$ cat config.mk
export PLATFORM = asap7
export DESIGN_NAME = control_unit
export DESIGN_NICKNAME = d
export VERILOG_FILES = /design/src/rtl/control_unit.sv
export SDC_FILE = /design/constraint.sdc
export NUM_CORES = 1
export LEC_CHECK = 0
export ABC_AREA = 1
export BUFFER_PORTS_ARGS = -buffer_cell BUFx4_ASAP7_75t_R
export CAP_MARGIN = 5
export CORE_ASPECT_RATIO = 1.25
export CORE_UTILIZATION = 44
export CORNER = BC
export DETAILED_ROUTE_END_ITERATION = 8
export PLACE_DENSITY_LB_ADDON = 0.1
export RECOVER_POWER = 100
export SYNTH_ARGS = -nofsm -noshare
export SYNTH_HDL_FRONTEND = slang
export SYNTH_SLANG_ARGS = --single-unit
$ cat constraint.sdc
# times in ps, capacitances in fF
create_clock -name Clk -period 190 [get_ports Clk]
set_input_delay 0 -clock Clk [delete_from_list [all_inputs] [get_ports Clk]]
set_output_delay 0 -clock Clk [all_outputs]
set_load 3 [all_outputs]
$ cat src/rtl/control_unit.sv
`default_nettype none
// ============================================================================
// Module   : control_unit
// Brief    : Multi-cycle fetch/decode/execute sequencer with 8x16 register file.
// Revision : 1.0
// ============================================================================
module control_unit (
    input  logic        Clk,
    input  logic        Rst,
    input  logic        Run,
    output logic        IReq,
    output logic [6:0]  IAddr,
    input  logic        IAck,
    input  logic [15:0] IData,
    output logic [1:0]  Cond,
    output logic [3:0]  Op_C,
    output logic [15:0] Reg1,
    output logic [15:0] Reg2,
    output logic [6:0]  Ld_Sh,
    input  logic [15:0] Alu_Out,
    input  logic [3:0]  Alu_Flag,
    output logic        DReq,
    output logic        DWe,
    output logic [6:0]  DAddr,
    output logic [15:0] DWData,
    input  logic        DAck,
    input  logic [15:0] DRData,
    output logic        Halt
);

    typedef enum logic [2:0] {
        S_IDLE   = 3'd0,
        S_FETCH  = 3'd1,
        S_DECODE = 3'd2,
        S_EXEC   = 3'd3,
        S_MEM    = 3'd4,
        S_WB     = 3'd5,
        S_HALT   = 3'd6
    } state_t;

    localparam logic [15:0] C_HALT_INSTR = 16'hFFFF;
    localparam logic [3:0]  C_OP_LDI_A   = 4'h6;
    localparam logic [3:0]  C_OP_MOV     = 4'h7;
    localparam logic [3:0]  C_OP_CMP     = 4'hB;
    localparam logic [3:0]  C_OP_LDI_B   = 4'hC;
    localparam logic [3:0]  C_OP_LOAD    = 4'hD;
    localparam logic [3:0]  C_OP_STORE   = 4'hE;
    localparam logic [3:0]  C_OP_SKIP    = 4'hF;

    state_t      state_q, state_d;
    logic [6:0]  pc_q, pc_d;
    logic [15:0] ir_q, ir_d;
    logic [15:0] regs_q [8];
    logic [15:0] regs_d [8];
    logic [3:0]  f_q, f_d;
    logic [1:0]  cond_q, cond_d;
    logic [3:0]  op_q, op_d;
    logic [15:0] reg1_q, reg1_d;
    logic [15:0] reg2_q, reg2_d;
    logic [6:0]  ld_sh_q, ld_sh_d;
    logic        wb_we_q, wb_we_d;
    logic [2:0]  wb_sel_q, wb_sel_d;
    logic [15:0] wb_data_q, wb_data_d;
    logic        f_we_q, f_we_d;
    logic [3:0]  f_new_q, f_new_d;
    logic        cond_ok;

    // Flag register layout is {N,Z,C,V}
    always_comb begin
        cond_ok = 1'b1;
        case (ir_q[15:14])
            2'b00:   cond_ok = 1'b1;
            2'b01:   cond_ok = f_q[2];
            2'b10:   cond_ok = ~f_q[2];
            default: cond_ok = f_q[3];
        endcase
    end

    always_comb begin
        state_d   = state_q;
        pc_d      = pc_q;
        ir_d      = ir_q;
        regs_d    = regs_q;
        f_d       = f_q;
        cond_d    = cond_q;
        op_d      = op_q;
        reg1_d    = reg1_q;
        reg2_d    = reg2_q;
        ld_sh_d   = ld_sh_q;
        wb_we_d   = wb_we_q;
        wb_sel_d  = wb_sel_q;
        wb_data_d = wb_data_q;
        f_we_d    = f_we_q;
        f_new_d   = f_new_q;

        case (state_q)
            S_IDLE: begin
                if (Run) state_d = S_FETCH;
            end
            S_FETCH: begin
                if (IAck) begin
                    if (IData == C_HALT_INSTR) begin
                        state_d = S_HALT;
                    end else begin
                        ir_d    = IData;
                        state_d = S_DECODE;
                    end
                end
            end
            S_DECODE: begin
                // A failed condition is folded into the skip opcode so EXEC sees no work
                cond_d  = ir_q[15:14];
                op_d    = cond_ok ? ir_q[13:10] : C_OP_SKIP;
                reg1_d  = regs_q[ir_q[9:7]];
                reg2_d  = regs_q[ir_q[6:4]];
                ld_sh_d = ir_q[6:0];
                wb_we_d = 1'b0;
                f_we_d  = 1'b0;
                state_d = S_EXEC;
            end
            S_EXEC: begin
                state_d   = S_WB;
                wb_sel_d  = ir_q[9:7];
                wb_data_d = Alu_Out;
                f_new_d   = Alu_Flag;
                case (op_q)
                    4'h0, 4'h1, 4'h2, 4'h3, 4'h4, 4'h5, 4'h8, 4'h9, 4'hA: begin
                        wb_we_d = 1'b1;
                        f_we_d  = 1'b1;
                    end
                    C_OP_CMP: begin
                        f_we_d = 1'b1;
                    end
                    C_OP_LDI_A, C_OP_LDI_B: begin
                        wb_we_d   = 1'b1;
                        wb_data_d = {9'b0, ld_sh_q};
                    end
                    C_OP_MOV: begin
                        wb_we_d   = 1'b1;
                        wb_data_d = reg2_q;
                    end
                    C_OP_LOAD, C_OP_STORE: begin
                        state_d = S_MEM;
                    end
                    default: begin
                    end
                endcase
            end
            S_MEM: begin
                if (DAck) begin
                    state_d = S_WB;
                    if (op_q == C_OP_LOAD) begin
                        wb_we_d   = 1'b1;
                        wb_sel_d  = ir_q[6:4];
                        wb_data_d = DRData;
                    end
                end
            end
            S_WB: begin
                if (wb_we_q) regs_d[wb_sel_q] = wb_data_q;
                if (f_we_q)  f_d = f_new_q;
                wb_we_d = 1'b0;
                f_we_d  = 1'b0;
                pc_d    = pc_q + 7'd1;
                state_d = S_FETCH;
            end
            S_HALT: begin
                if (!Run) state_d = S_IDLE;
            end
            default: begin
                state_d = S_IDLE;
            end
        endcase
    end

    always_ff @(posedge Clk) begin
        if (Rst) begin
            state_q   <= S_IDLE;
            pc_q      <= '0;
            ir_q      <= '0;
            regs_q    <= '{default: '0};
            f_q       <= '0;
            cond_q    <= '0;
            op_q      <= '0;
            reg1_q    <= '0;
            reg2_q    <= '0;
            ld_sh_q   <= '0;
            wb_we_q   <= 1'b0;
            wb_sel_q  <= '0;
            wb_data_q <= '0;
            f_we_q    <= 1'b0;
            f_new_q   <= '0;
        end else begin
            state_q   <= state_d;
            pc_q      <= pc_d;
            ir_q      <= ir_d;
            regs_q    <= regs_d;
            f_q       <= f_d;
            cond_q    <= cond_d;
            op_q      <= op_d;
            reg1_q    <= reg1_d;
            reg2_q    <= reg2_d;
            ld_sh_q   <= ld_sh_d;
            wb_we_q   <= wb_we_d;
            wb_sel_q  <= wb_sel_d;
            wb_data_q <= wb_data_d;
            f_we_q    <= f_we_d;
            f_new_q   <= f_new_d;
        end
    end

    // Memory address/data come straight from the operand latches, stable through MEM
    assign IReq   = (state_q == S_FETCH);
    assign IAddr  = pc_q;
    assign Cond   = cond_q;
    assign Op_C   = op_q;
    assign Reg1   = reg1_q;
    assign Reg2   = reg2_q;
    assign Ld_Sh  = ld_sh_q;
    assign DReq   = (state_q == S_MEM);
    assign DWe    = DReq && (op_q == C_OP_STORE);
    assign DAddr  = reg1_q[6:0];
    assign DWData = reg2_q;
    assign Halt   = (state_q == S_HALT);

endmodule
`default_nettype wire
# Word level (Yosys, flattened, before mapping)
# Index checks and enable logic that the tools add are counted.
[classes] addsub=1 order_cmp=4 n_eq_ne=30 muxes=31 n_bitwise=5 reduce_logical=20
[op_table] cell="$bwmux 128" n=1
[op_table] cell="$mux 16" n=7
[op_table] cell="$bmux 16 s3" n=2
[op_table] cell="$pmux 16 s2" n=2
[op_table] cell="$demux 16 s3" n=1
[op_table] cell="$eq 4x4->1 const B" n=7
[op_table] cell="$mux 3" n=7
[op_table] cell="$pmux 3 s7" n=1
[op_table] cell="$eq 16x16->1 const B" n=1
[op_table] cell="$eq 4x3->1 const B" n=4
[op_table] cell="$ge 4x4->1 const B" n=3
[op_table] cell="$not 3->4" n=3
[op_table] cell="$reduce_or 12->1" n=1
[op_table] cell="$reduce_or 10->1" n=1
[op_table] cell="$eq 3x3->1 const B" n=3
[op_table] cell="$eq 4x2->1 const B" n=2
[op_table] cell="$ne 2x2->1 const B" n=4
[op_table] cell="$reduce_and 4->1" n=2
[op_table] cell="$add 7x1->7 const B" n=1
[op_table] cell="$eq 3x2->1 const B" n=2
[op_table] cell="$ne 2x1->1 const B" n=3
[op_table] cell="$pmux 1 s3" n=2
[op_table] cell="$pmux 3 s2" n=1
[op_table] cell="$reduce_and 2->1" n=3
[op_table] cell="17 further kinds" n=27
[word_totals] reg_bits=228 in_bits=57 wordCells=113

# Depth between registers and ports, before layout
# Gate-level depths: netlist of the first run.
[depth] depth_word=6 depth_mapped=11 mapped_depth_nobuf=8

# Worst setup path before layout of the first run
# OpenSTA, ideal clock, no wires.
[synth_timing] path_type="register -> register" start="register state_q[2]" end="register wb_data_q[10]" t_arrival_ps=199.7 t_required_ps=175.2 setup_slack_ps=-24.5 path_stages_with_launch=11 synth_period_minus_slack_ps=214.5 path_cell_list="DFFHQNx1 -> INVx3 -> NOR2x2 -> NAND2x1 -> AND2x4 -> BUFx12f -> NOR2x2 -> INVx5 -> BUFx12f -> AOI21x1 -> AOI21x1"
[synth_via] elab_chain_cells=3 elab_cells_between_ends=7 classes_between="eq/ne (4); mux (1); reduce/logical (2)"
[synth_lines] item="start: declaration" line_no="50" text="state_t state_q, state_d;"
[synth_lines] item="start signal: assignment" line_no="194" text="state_q <= state_d;"
[synth_lines] item="$eq 3x3->1 / $eq 3x2->1 (equally long branches)" line_no="96" text="case (state_q)"
[synth_lines] item="$ne 2x1->1 (no line) / $reduce_bool 2->1 (equally long branches)"
[synth_lines] item="$reduce_and 3->1 (no line)"
[synth_lines] item="end signal: assignment" line_no="206" text="wb_data_q <= wb_data_d;"
[synth_lines] item="end: declaration" line_no="63" text="logic [15:0] wb_data_q, wb_data_d;"
# Several ways; a longest one is shown, not always the timed one.
# A chain may end at the register's enable or synchronous reset.

# Worst setup path in the final report of the first run
[layout_timing] start="register state_q[1]" end="register regs_q[63] (netlist bit)"
[layout_via] elab_chain_cells=2
[layout_lines] item="$eq 3x3->1" line_no="96"
[layout_lines] item="$reduce_and 2->1 (no line)"
[layout_lines] item="end signal: assignment" line_no="197" text="regs_q <= regs_d;"
[layout_lines] item="end: declaration" line_no="53" text="logic [15:0] regs_q [8];"
# No other way between the ends.

==> results.toml, run 1 <==
[synth]
yosysTopAreaCell = "DFFHQNx1"
synth.most_common_cell = "AO21x1"
async_flop_share_pct = 0
synthesis.nets = 1659
ys.flop_type = "DFFHQNx1"
synthDominantCellAreaShare_pct = 33.5
ys_types = 33
synth_area_um2 = 195
synth_area_leaders = "DFFHQNx1 (33%), OAI21x1 (12%), AO21x1 (10%)"
synth_common_cells = "AO21x1 (232), DFFHQNx1 (224), OAI21x1 (198)"
syn_avg_cell_area_um2 = 0.122
yosysWarnings = 1
syn-instance-count = 1602
synth-seq-area-share_pct = 33.5
ys_ff_latch = 224

[min_path]
min_to = "wb_data_q[13]"
min-delay-start = "DRData[13]"
holdPathStages = 7
min_path_type = "input pin to register"

[worst_setup_path]
rr_worst_depth = 10
rrSetupSlack_ps = -14
r2r_end = "regs_q[63]"
crit_path_end_kind = "register"
path_class = "register to register"
critical_path.cell_chain = "INVx3 -> NOR2x2 -> BUFx6f -> NAND2x2 -> INVx4 -> AND3x4 -> NAND2x2 -> BUFx6f -> AND2x4 -> NOR2x1"
crit_fanout = 6
max_stage_delay_ps = 45
start_kind = "register"
r2r_start = "state_q[1]"
slowest_stage = "DFFHQNx1"
cp.arrival_ps = 255
required_ps = 241

[clock_tree]
htreeDepth = 1
cts_tree = "done"
cts_sinks = 224
clk_transition_reported_paths_ps = 16
clockBufferDepth = 3
clock_latency_ps = 65
cts_buffers = 14
cts-root-buf = "BUFx8"

[floorplanning]
dieArea_um2 = 532
pin_count = 136
die_w_um = 20.8
rows = 86
coreArea_um2 = 436
die_y_um = 25.5
initial_core_util_pct = 44.7

[finish]
nets = 1988
nFillCells = 2254
syn_to_final_growth_pct = 24.9
multi_input_area_um2 = 118
drive_gt1_share_pct = 38.8
register_area_um2 = 65.3
fin_util_pct = 55.8
diodes = 0

[sta]
min_period_ps = 204
worst_pin_slew_ps = 124
tns_ps = -1317
slew_headroom_pct = 61.3
fin_skew_ps = 7.41
final-hold-violation-count = 0
holdWs_ps = 3.57
setup_viol = 172
finalCritPeriodShare_pct = 107
rsz0062_at_grt = "yes"
fin_ws_ps = -13.8
fmax_ghz = 4.91
slew_violations = 0

[power_and_ir_drop]
ir_drop_mv = 10.4
switching_power_mw = 2.84
p_int_mw = 4.41
pwr-share-comb_pct = 48.7
p_sw_share_pct = 39.2
clkPwrFrac_pct = 20.3
powerDensity_mw_per_mm2 = 29800
p_leak_nw = 178
seqPwrFrac_pct = 31.0
power_mw = 7.25

[global_route]
track_usage_pct = 11.5
grt_max_degree = 43
grt_overflow_total = 0
grt_pass1_wl_um = 7770
grt_pass1_vias = 14048

[drt]
drtPass1Iterations = 4
drtAntennaViolNets = 0
route.layer.m2.wl_um = 2090
drc = 0
dr_wl_m3_um = 2740
wirelength_um = 5330
drtIter0Drc = 222
post_drt_wl_per_cell_um = 2.53
routed-wl-m4_um = 405
vias_per_cell = 7.19
num_vias = 15173

[placement]
place.gp.congestion = 0.570
port_buffers = 133
place_ws_ps = 0.525
dp_hpwl_um = 3420

[status]
violations = "setup timing"
status = "complete, but fails checks"

[flow_run]
maxCapViolations = 0
==> cells by family after synthesis <==
kind of cell / synth area share, %
xor gates and xnor gates: 0.247
DFF: 33.5
AOI/OAI and AO/OA: 32.1
buffers and inverters: 8.20
and+or+nand+nor: 26.0
==> critical path: cells and delay by family, from the launching register on <==
family                 cells  cell delay, ps
buffers and inverters      4              53
AND/OR/NAND/NOR            6              86
flip-flops                 1              45
==> stage by stage <==
| step | area [um2] | std cells |
|---|---|---|
| 6_report | 244 | 2109 |
| 5_1_grt | 244 | 2109 |
| 4_1_cts | 238 | 2089 |
| 3_5_place_dp | 216 | 1856 |
| 3_3_place_gp | 216 | 1856 |
| 2_1_floorplan | 198 | 1602 |
==> worst max-delay path by stage <==
stage,from,to,slack (ps),cells past startpoint
global placement,state_q[1],regs_q[1],2,9
detailed placement,state_q[1],regs_q[1],0.5,9
finish,state_q[1],regs_q[63],-14,10
global route,state_q[1],regs_q[119],-18,10
floorplan,state_q[2],wb_data_q[10],-16,10
CTS,state_q[1],DWe,-15,8
==> cell type report <==
cell class / count / share of cell area [%]
Multi-Input combinational cell: 1135 / 48.4
Clock inverter: 3 / 0.221
Inverter: 99 / 1.95
Clock buffer: 19 / 2.15
Tap cell: 172 / 2.06
Sequential cell: 224 / 26.8
Timing Repair Buffer: 456 / 18.4
Timing Repair inverter: 1 / 0.0419
==> power groups by stage <==
| stage | registers [mW] | logic [mW] | clock network [mW] |
|---|---|---|---|
| floorplan | 2.29 | 2.65 | 0 |
| global placement | 2.31 | 3.28 | 0 |
| detailed placement | 2.31 | 3.29 | 0 |
| CTS | 2.25 | 3.46 | 1.48 |
| global route | 2.26 | 3.66 | 1.52 |
| finish | 2.25 | 3.53 | 1.47 |
==> cell usage in the layout (no fill, tap or decap), types with 12 or more instances in the layout <==
cell type / count
AO21x1: 232
DFFHQNx1: 222
OAI21x1: 198
BUFx2: 197
NOR2x1: 187
BUFx4: 130
AND2x2: 127
NAND2x1: 90
INVx1: 88
AOI21x1: 84
BUFx6f: 74
AND2x4: 67
BUFx3: 49
OA21x2: 34
AND3x1: 16
NOR3x1: 16
OAI22x1: 15
AOI22x1: 15
NAND2x2: 13
BUFx16f: 12
==> state kept, by name (all words and copies together) (netlist names) <==
register and flops:
f_new_q 2, regs_q 128, DWData 16, Reg1 16, state_q 3, f_q 2
Cond 2, wb_we_q 1, f_we_q 1, Op_C 4, wb_sel_q 3, wb_data_q 16
Ld_Sh 7, ir_q 16, IAddr 7
==> layer usage <==
metal / share of wire [%] / vias to the layer above / global-route usage [%]
M1: - / 5918 / -
M2: 39 / 8465 / 26.7
M3: 51 / 696 / 25.0
M4: 7.6 / 94 / 1.73
M5: 1.7 / 0 / 1.62
M6: 0 / 0 / 0
M7: 0 / - / 0
==> timing repair <==
| action | 4_1_cts | 5_1_grt |
|---|---|---|
| setup buffers | 11 | 4 |
| cloned | 6 | 17 |
| setup endpoints to repair | 14 | 212 |
| endpoints found under the hold margin | 77 | 0 |
| hold buffers | 194 | 0 |
| resized for setup | 30 | 97 |
| pin swaps | 15 | 73 |
No activity file was read; power rests on OpenSTA's default activity.
==> run 2, diff against run 1 <==
--- a/config.mk
+++ b/config.mk
@@ -12,6 +12,7 @@
 export CORE_UTILIZATION = 44
 export CORNER = BC
 export DETAILED_ROUTE_END_ITERATION = 8
+export HOLD_SLACK_MARGIN = 5.0
 export PLACE_DENSITY_LB_ADDON = 0.1
 export RECOVER_POWER = 100
 export SYNTH_ARGS = -nofsm -noshare
==> constraint.sdc (replaced) <==
# times in ps, capacitances in fF
create_clock -name Clk -period 191 [get_ports Clk]
set_input_delay 0 -clock Clk [delete_from_list [all_inputs] [get_ports Clk]]
set_output_delay 0 -clock Clk [all_outputs]
set_load 3 [all_outputs]
==> run 2 against run 1 <==
The run still ends with setup timing unresolved; design area is 1.4% higher; clock-buffer cell count is 1 higher; die area unchanged; global-route usage barely moved; wire length increased by 0.38%; hold slack better by 4.1 ps; largest cell class unchanged.
==> results.toml, run 2 (same netlist as run 1, synthesis figures left out) <==
[global_route]
grt_pass1_vias = 14051
grt_pass1_wl_um = 7750
grt_max_degree = 39
track_usage_pct = 11.5
grt_overflow_total = 0

[status]
violations = "setup timing"
status = "complete, but fails checks"

[drt]
wirelength_um = 5350
vias_per_cell = 7.21
drc = 0
drtAntennaViolNets = 0
routed-wl-m4_um = 353
route.layer.m2.wl_um = 2110
dr_wl_m3_um = 2780
drtPass1Iterations = 3
num_vias = 15528
drtIter0Drc = 218
post_drt_wl_per_cell_um = 2.48

[sta]
slew_headroom_pct = 66.1
finalCritPeriodShare_pct = 106
fin_ws_ps = -10.5
slew_violations = 0
fin_skew_ps = 7.05
rsz0062_at_grt = "yes"
final-hold-violation-count = 0
worst_pin_slew_ps = 108
fmax_ghz = 4.96
setup_viol = 138
min_period_ps = 202

[power_and_ir_drop]
power_mw = 7.22
ir_drop_mv = 8.74
powerDensity_mw_per_mm2 = 29200
p_leak_nw = 181

[worst_setup_path]
crit_family = "simple AND/OR/NAND/NOR gates"
cp.arrival_ps = 254
crit_path_end_kind = "register"
start_kind = "register"
slowest_stage = "DFFHQNx1"
required_ps = 244
worstPathBufferInverterCount = 4
path_class = "register to register"
critical_path.cell_chain = "INVx3 -> NOR2x2 -> BUFx6f -> NAND2x2 -> INVx4 -> AND3x4 -> NAND2x2 -> BUFx6f -> AND2x2 -> NOR2x1"
max_stage_delay_ps = 45
crit_fanout = 7

[finish]
fin_util_pct = 56.6
fin_area_um2 = 247
nFillCells = 2252
layout_commonest_cell = "AO21x1"
final_cell_mix = "AO21x1 (232), BUFx2 (230), DFFHQNx1 (223)"
syn_to_final_growth_pct = 26.7
diodes = 0
largest_reg_flops = 128
largest-register = "regs_q"
drive_gt1_share_pct = 40.6
nets = 2033

[floorplanning]
pin_count = 136
initial_core_util_pct = 44.7
die_y_um = 25.5
rows = 86
coreArea_um2 = 436
die_w_um = 20.8
dieArea_um2 = 532

[clock_tree]
cts_tree = "done"
cts_sinks = 224
cts_buffers = 14
cts-root-buf = "BUFx8"
clockBufferDepth = 3
clock_latency_ps = 65
htreeDepth = 1
clk_transition_reported_paths_ps = 19

[placement]
place.gp.congestion = 0.574
dp_hpwl_um = 3410
port_buffers = 133
placed_area_um2 = 217

[min_path]
min_path_type = "input pin to register"

[flow_run]
maxCapViolations = 0
[run 2: power breakdown]
| group | internal (mW) | switching, mW | leakage (nW) | total [mW] |
|---|---|---|---|---|
| combinational | 1.51 | 2.05 | 139 | 3.56 |
| sequential | 2.11 | 0.127 | 36.9 | 2.24 |
| clock | 0.752 | 0.674 | 5.26 | 1.43 |
[run 2: layout make-up]
class                   count  area, um2  area share (%)
multi-input cells        1135        119            48.0
flip-flops and latches    224       65.3            26.4
repair buffers            501       47.8            19.4
clock buffers              20       5.10            2.07
well taps                 172       5.02            2.03
inverters                  99       4.72            1.91
clock inverters             3      0.321           0.130
repair inverters            1      0.102          0.0413
[run 2: stage by stage]
stage	setup WS [ps]	setup TNS, ps	instances	hold WS [ps]
floorplan	-15.0	-1958	1602	3.31
global placement	2.56	0	1868	21.5
detailed placement	0.724	0	1868	21.6
CTS	-7.16	-355	2122	7.26
global route	-18.1	-1933	2155	5.27
finish	-10.5	-636	2155	7.72
[run 2: worst register-to-register path: stages, from the launching register on]
cell and delay (ps):
DFFHQNx1 45, INVx3 10, NOR2x2 11, BUFx6f 15, NAND2x2 8, INVx4 8
AND3x4 26, NAND2x2 19, BUFx6f 21, AND2x2 23, NOR2x1 7
[run 2: worst paths after layout]
check | slack, ps | cells past startpoint | startpoint | end
worst max-delay path | -11 | 10 | state_q[1] | regs_q[80]
worst max register to register | -11 | 10 | state_q[1] | regs_q[80]
worst min register to register | 38 | 1 | wb_we_q | wb_we_q
worst min-delay path | 8 | 8 | Alu_Out[3] | wb_data_q[3]
[run 2: timing repair]
item                                    in CTS  in global routing
hold endpoints to repair                    82                  1
gates cloned                                 1                 16
endpoints found under the setup margin       3                179
pin swaps                                   14                 83
setup buffers                                4                 17
resized for setup                           18                115
hold buffers                               226                  1
[run 2: layer usage]
layer | track usage, % | up-vias | part of all wire [%]
M1 | - | 6009 | -
M2 | 27.4 | 8691 | 40
M3 | 24.7 | 750 | 52
M4 | 1.21 | 78 | 6.6
M5 | 1.78 | 0 | 1.8
M6 | 0 | 0 | 0
M7 | 0 | - | 0
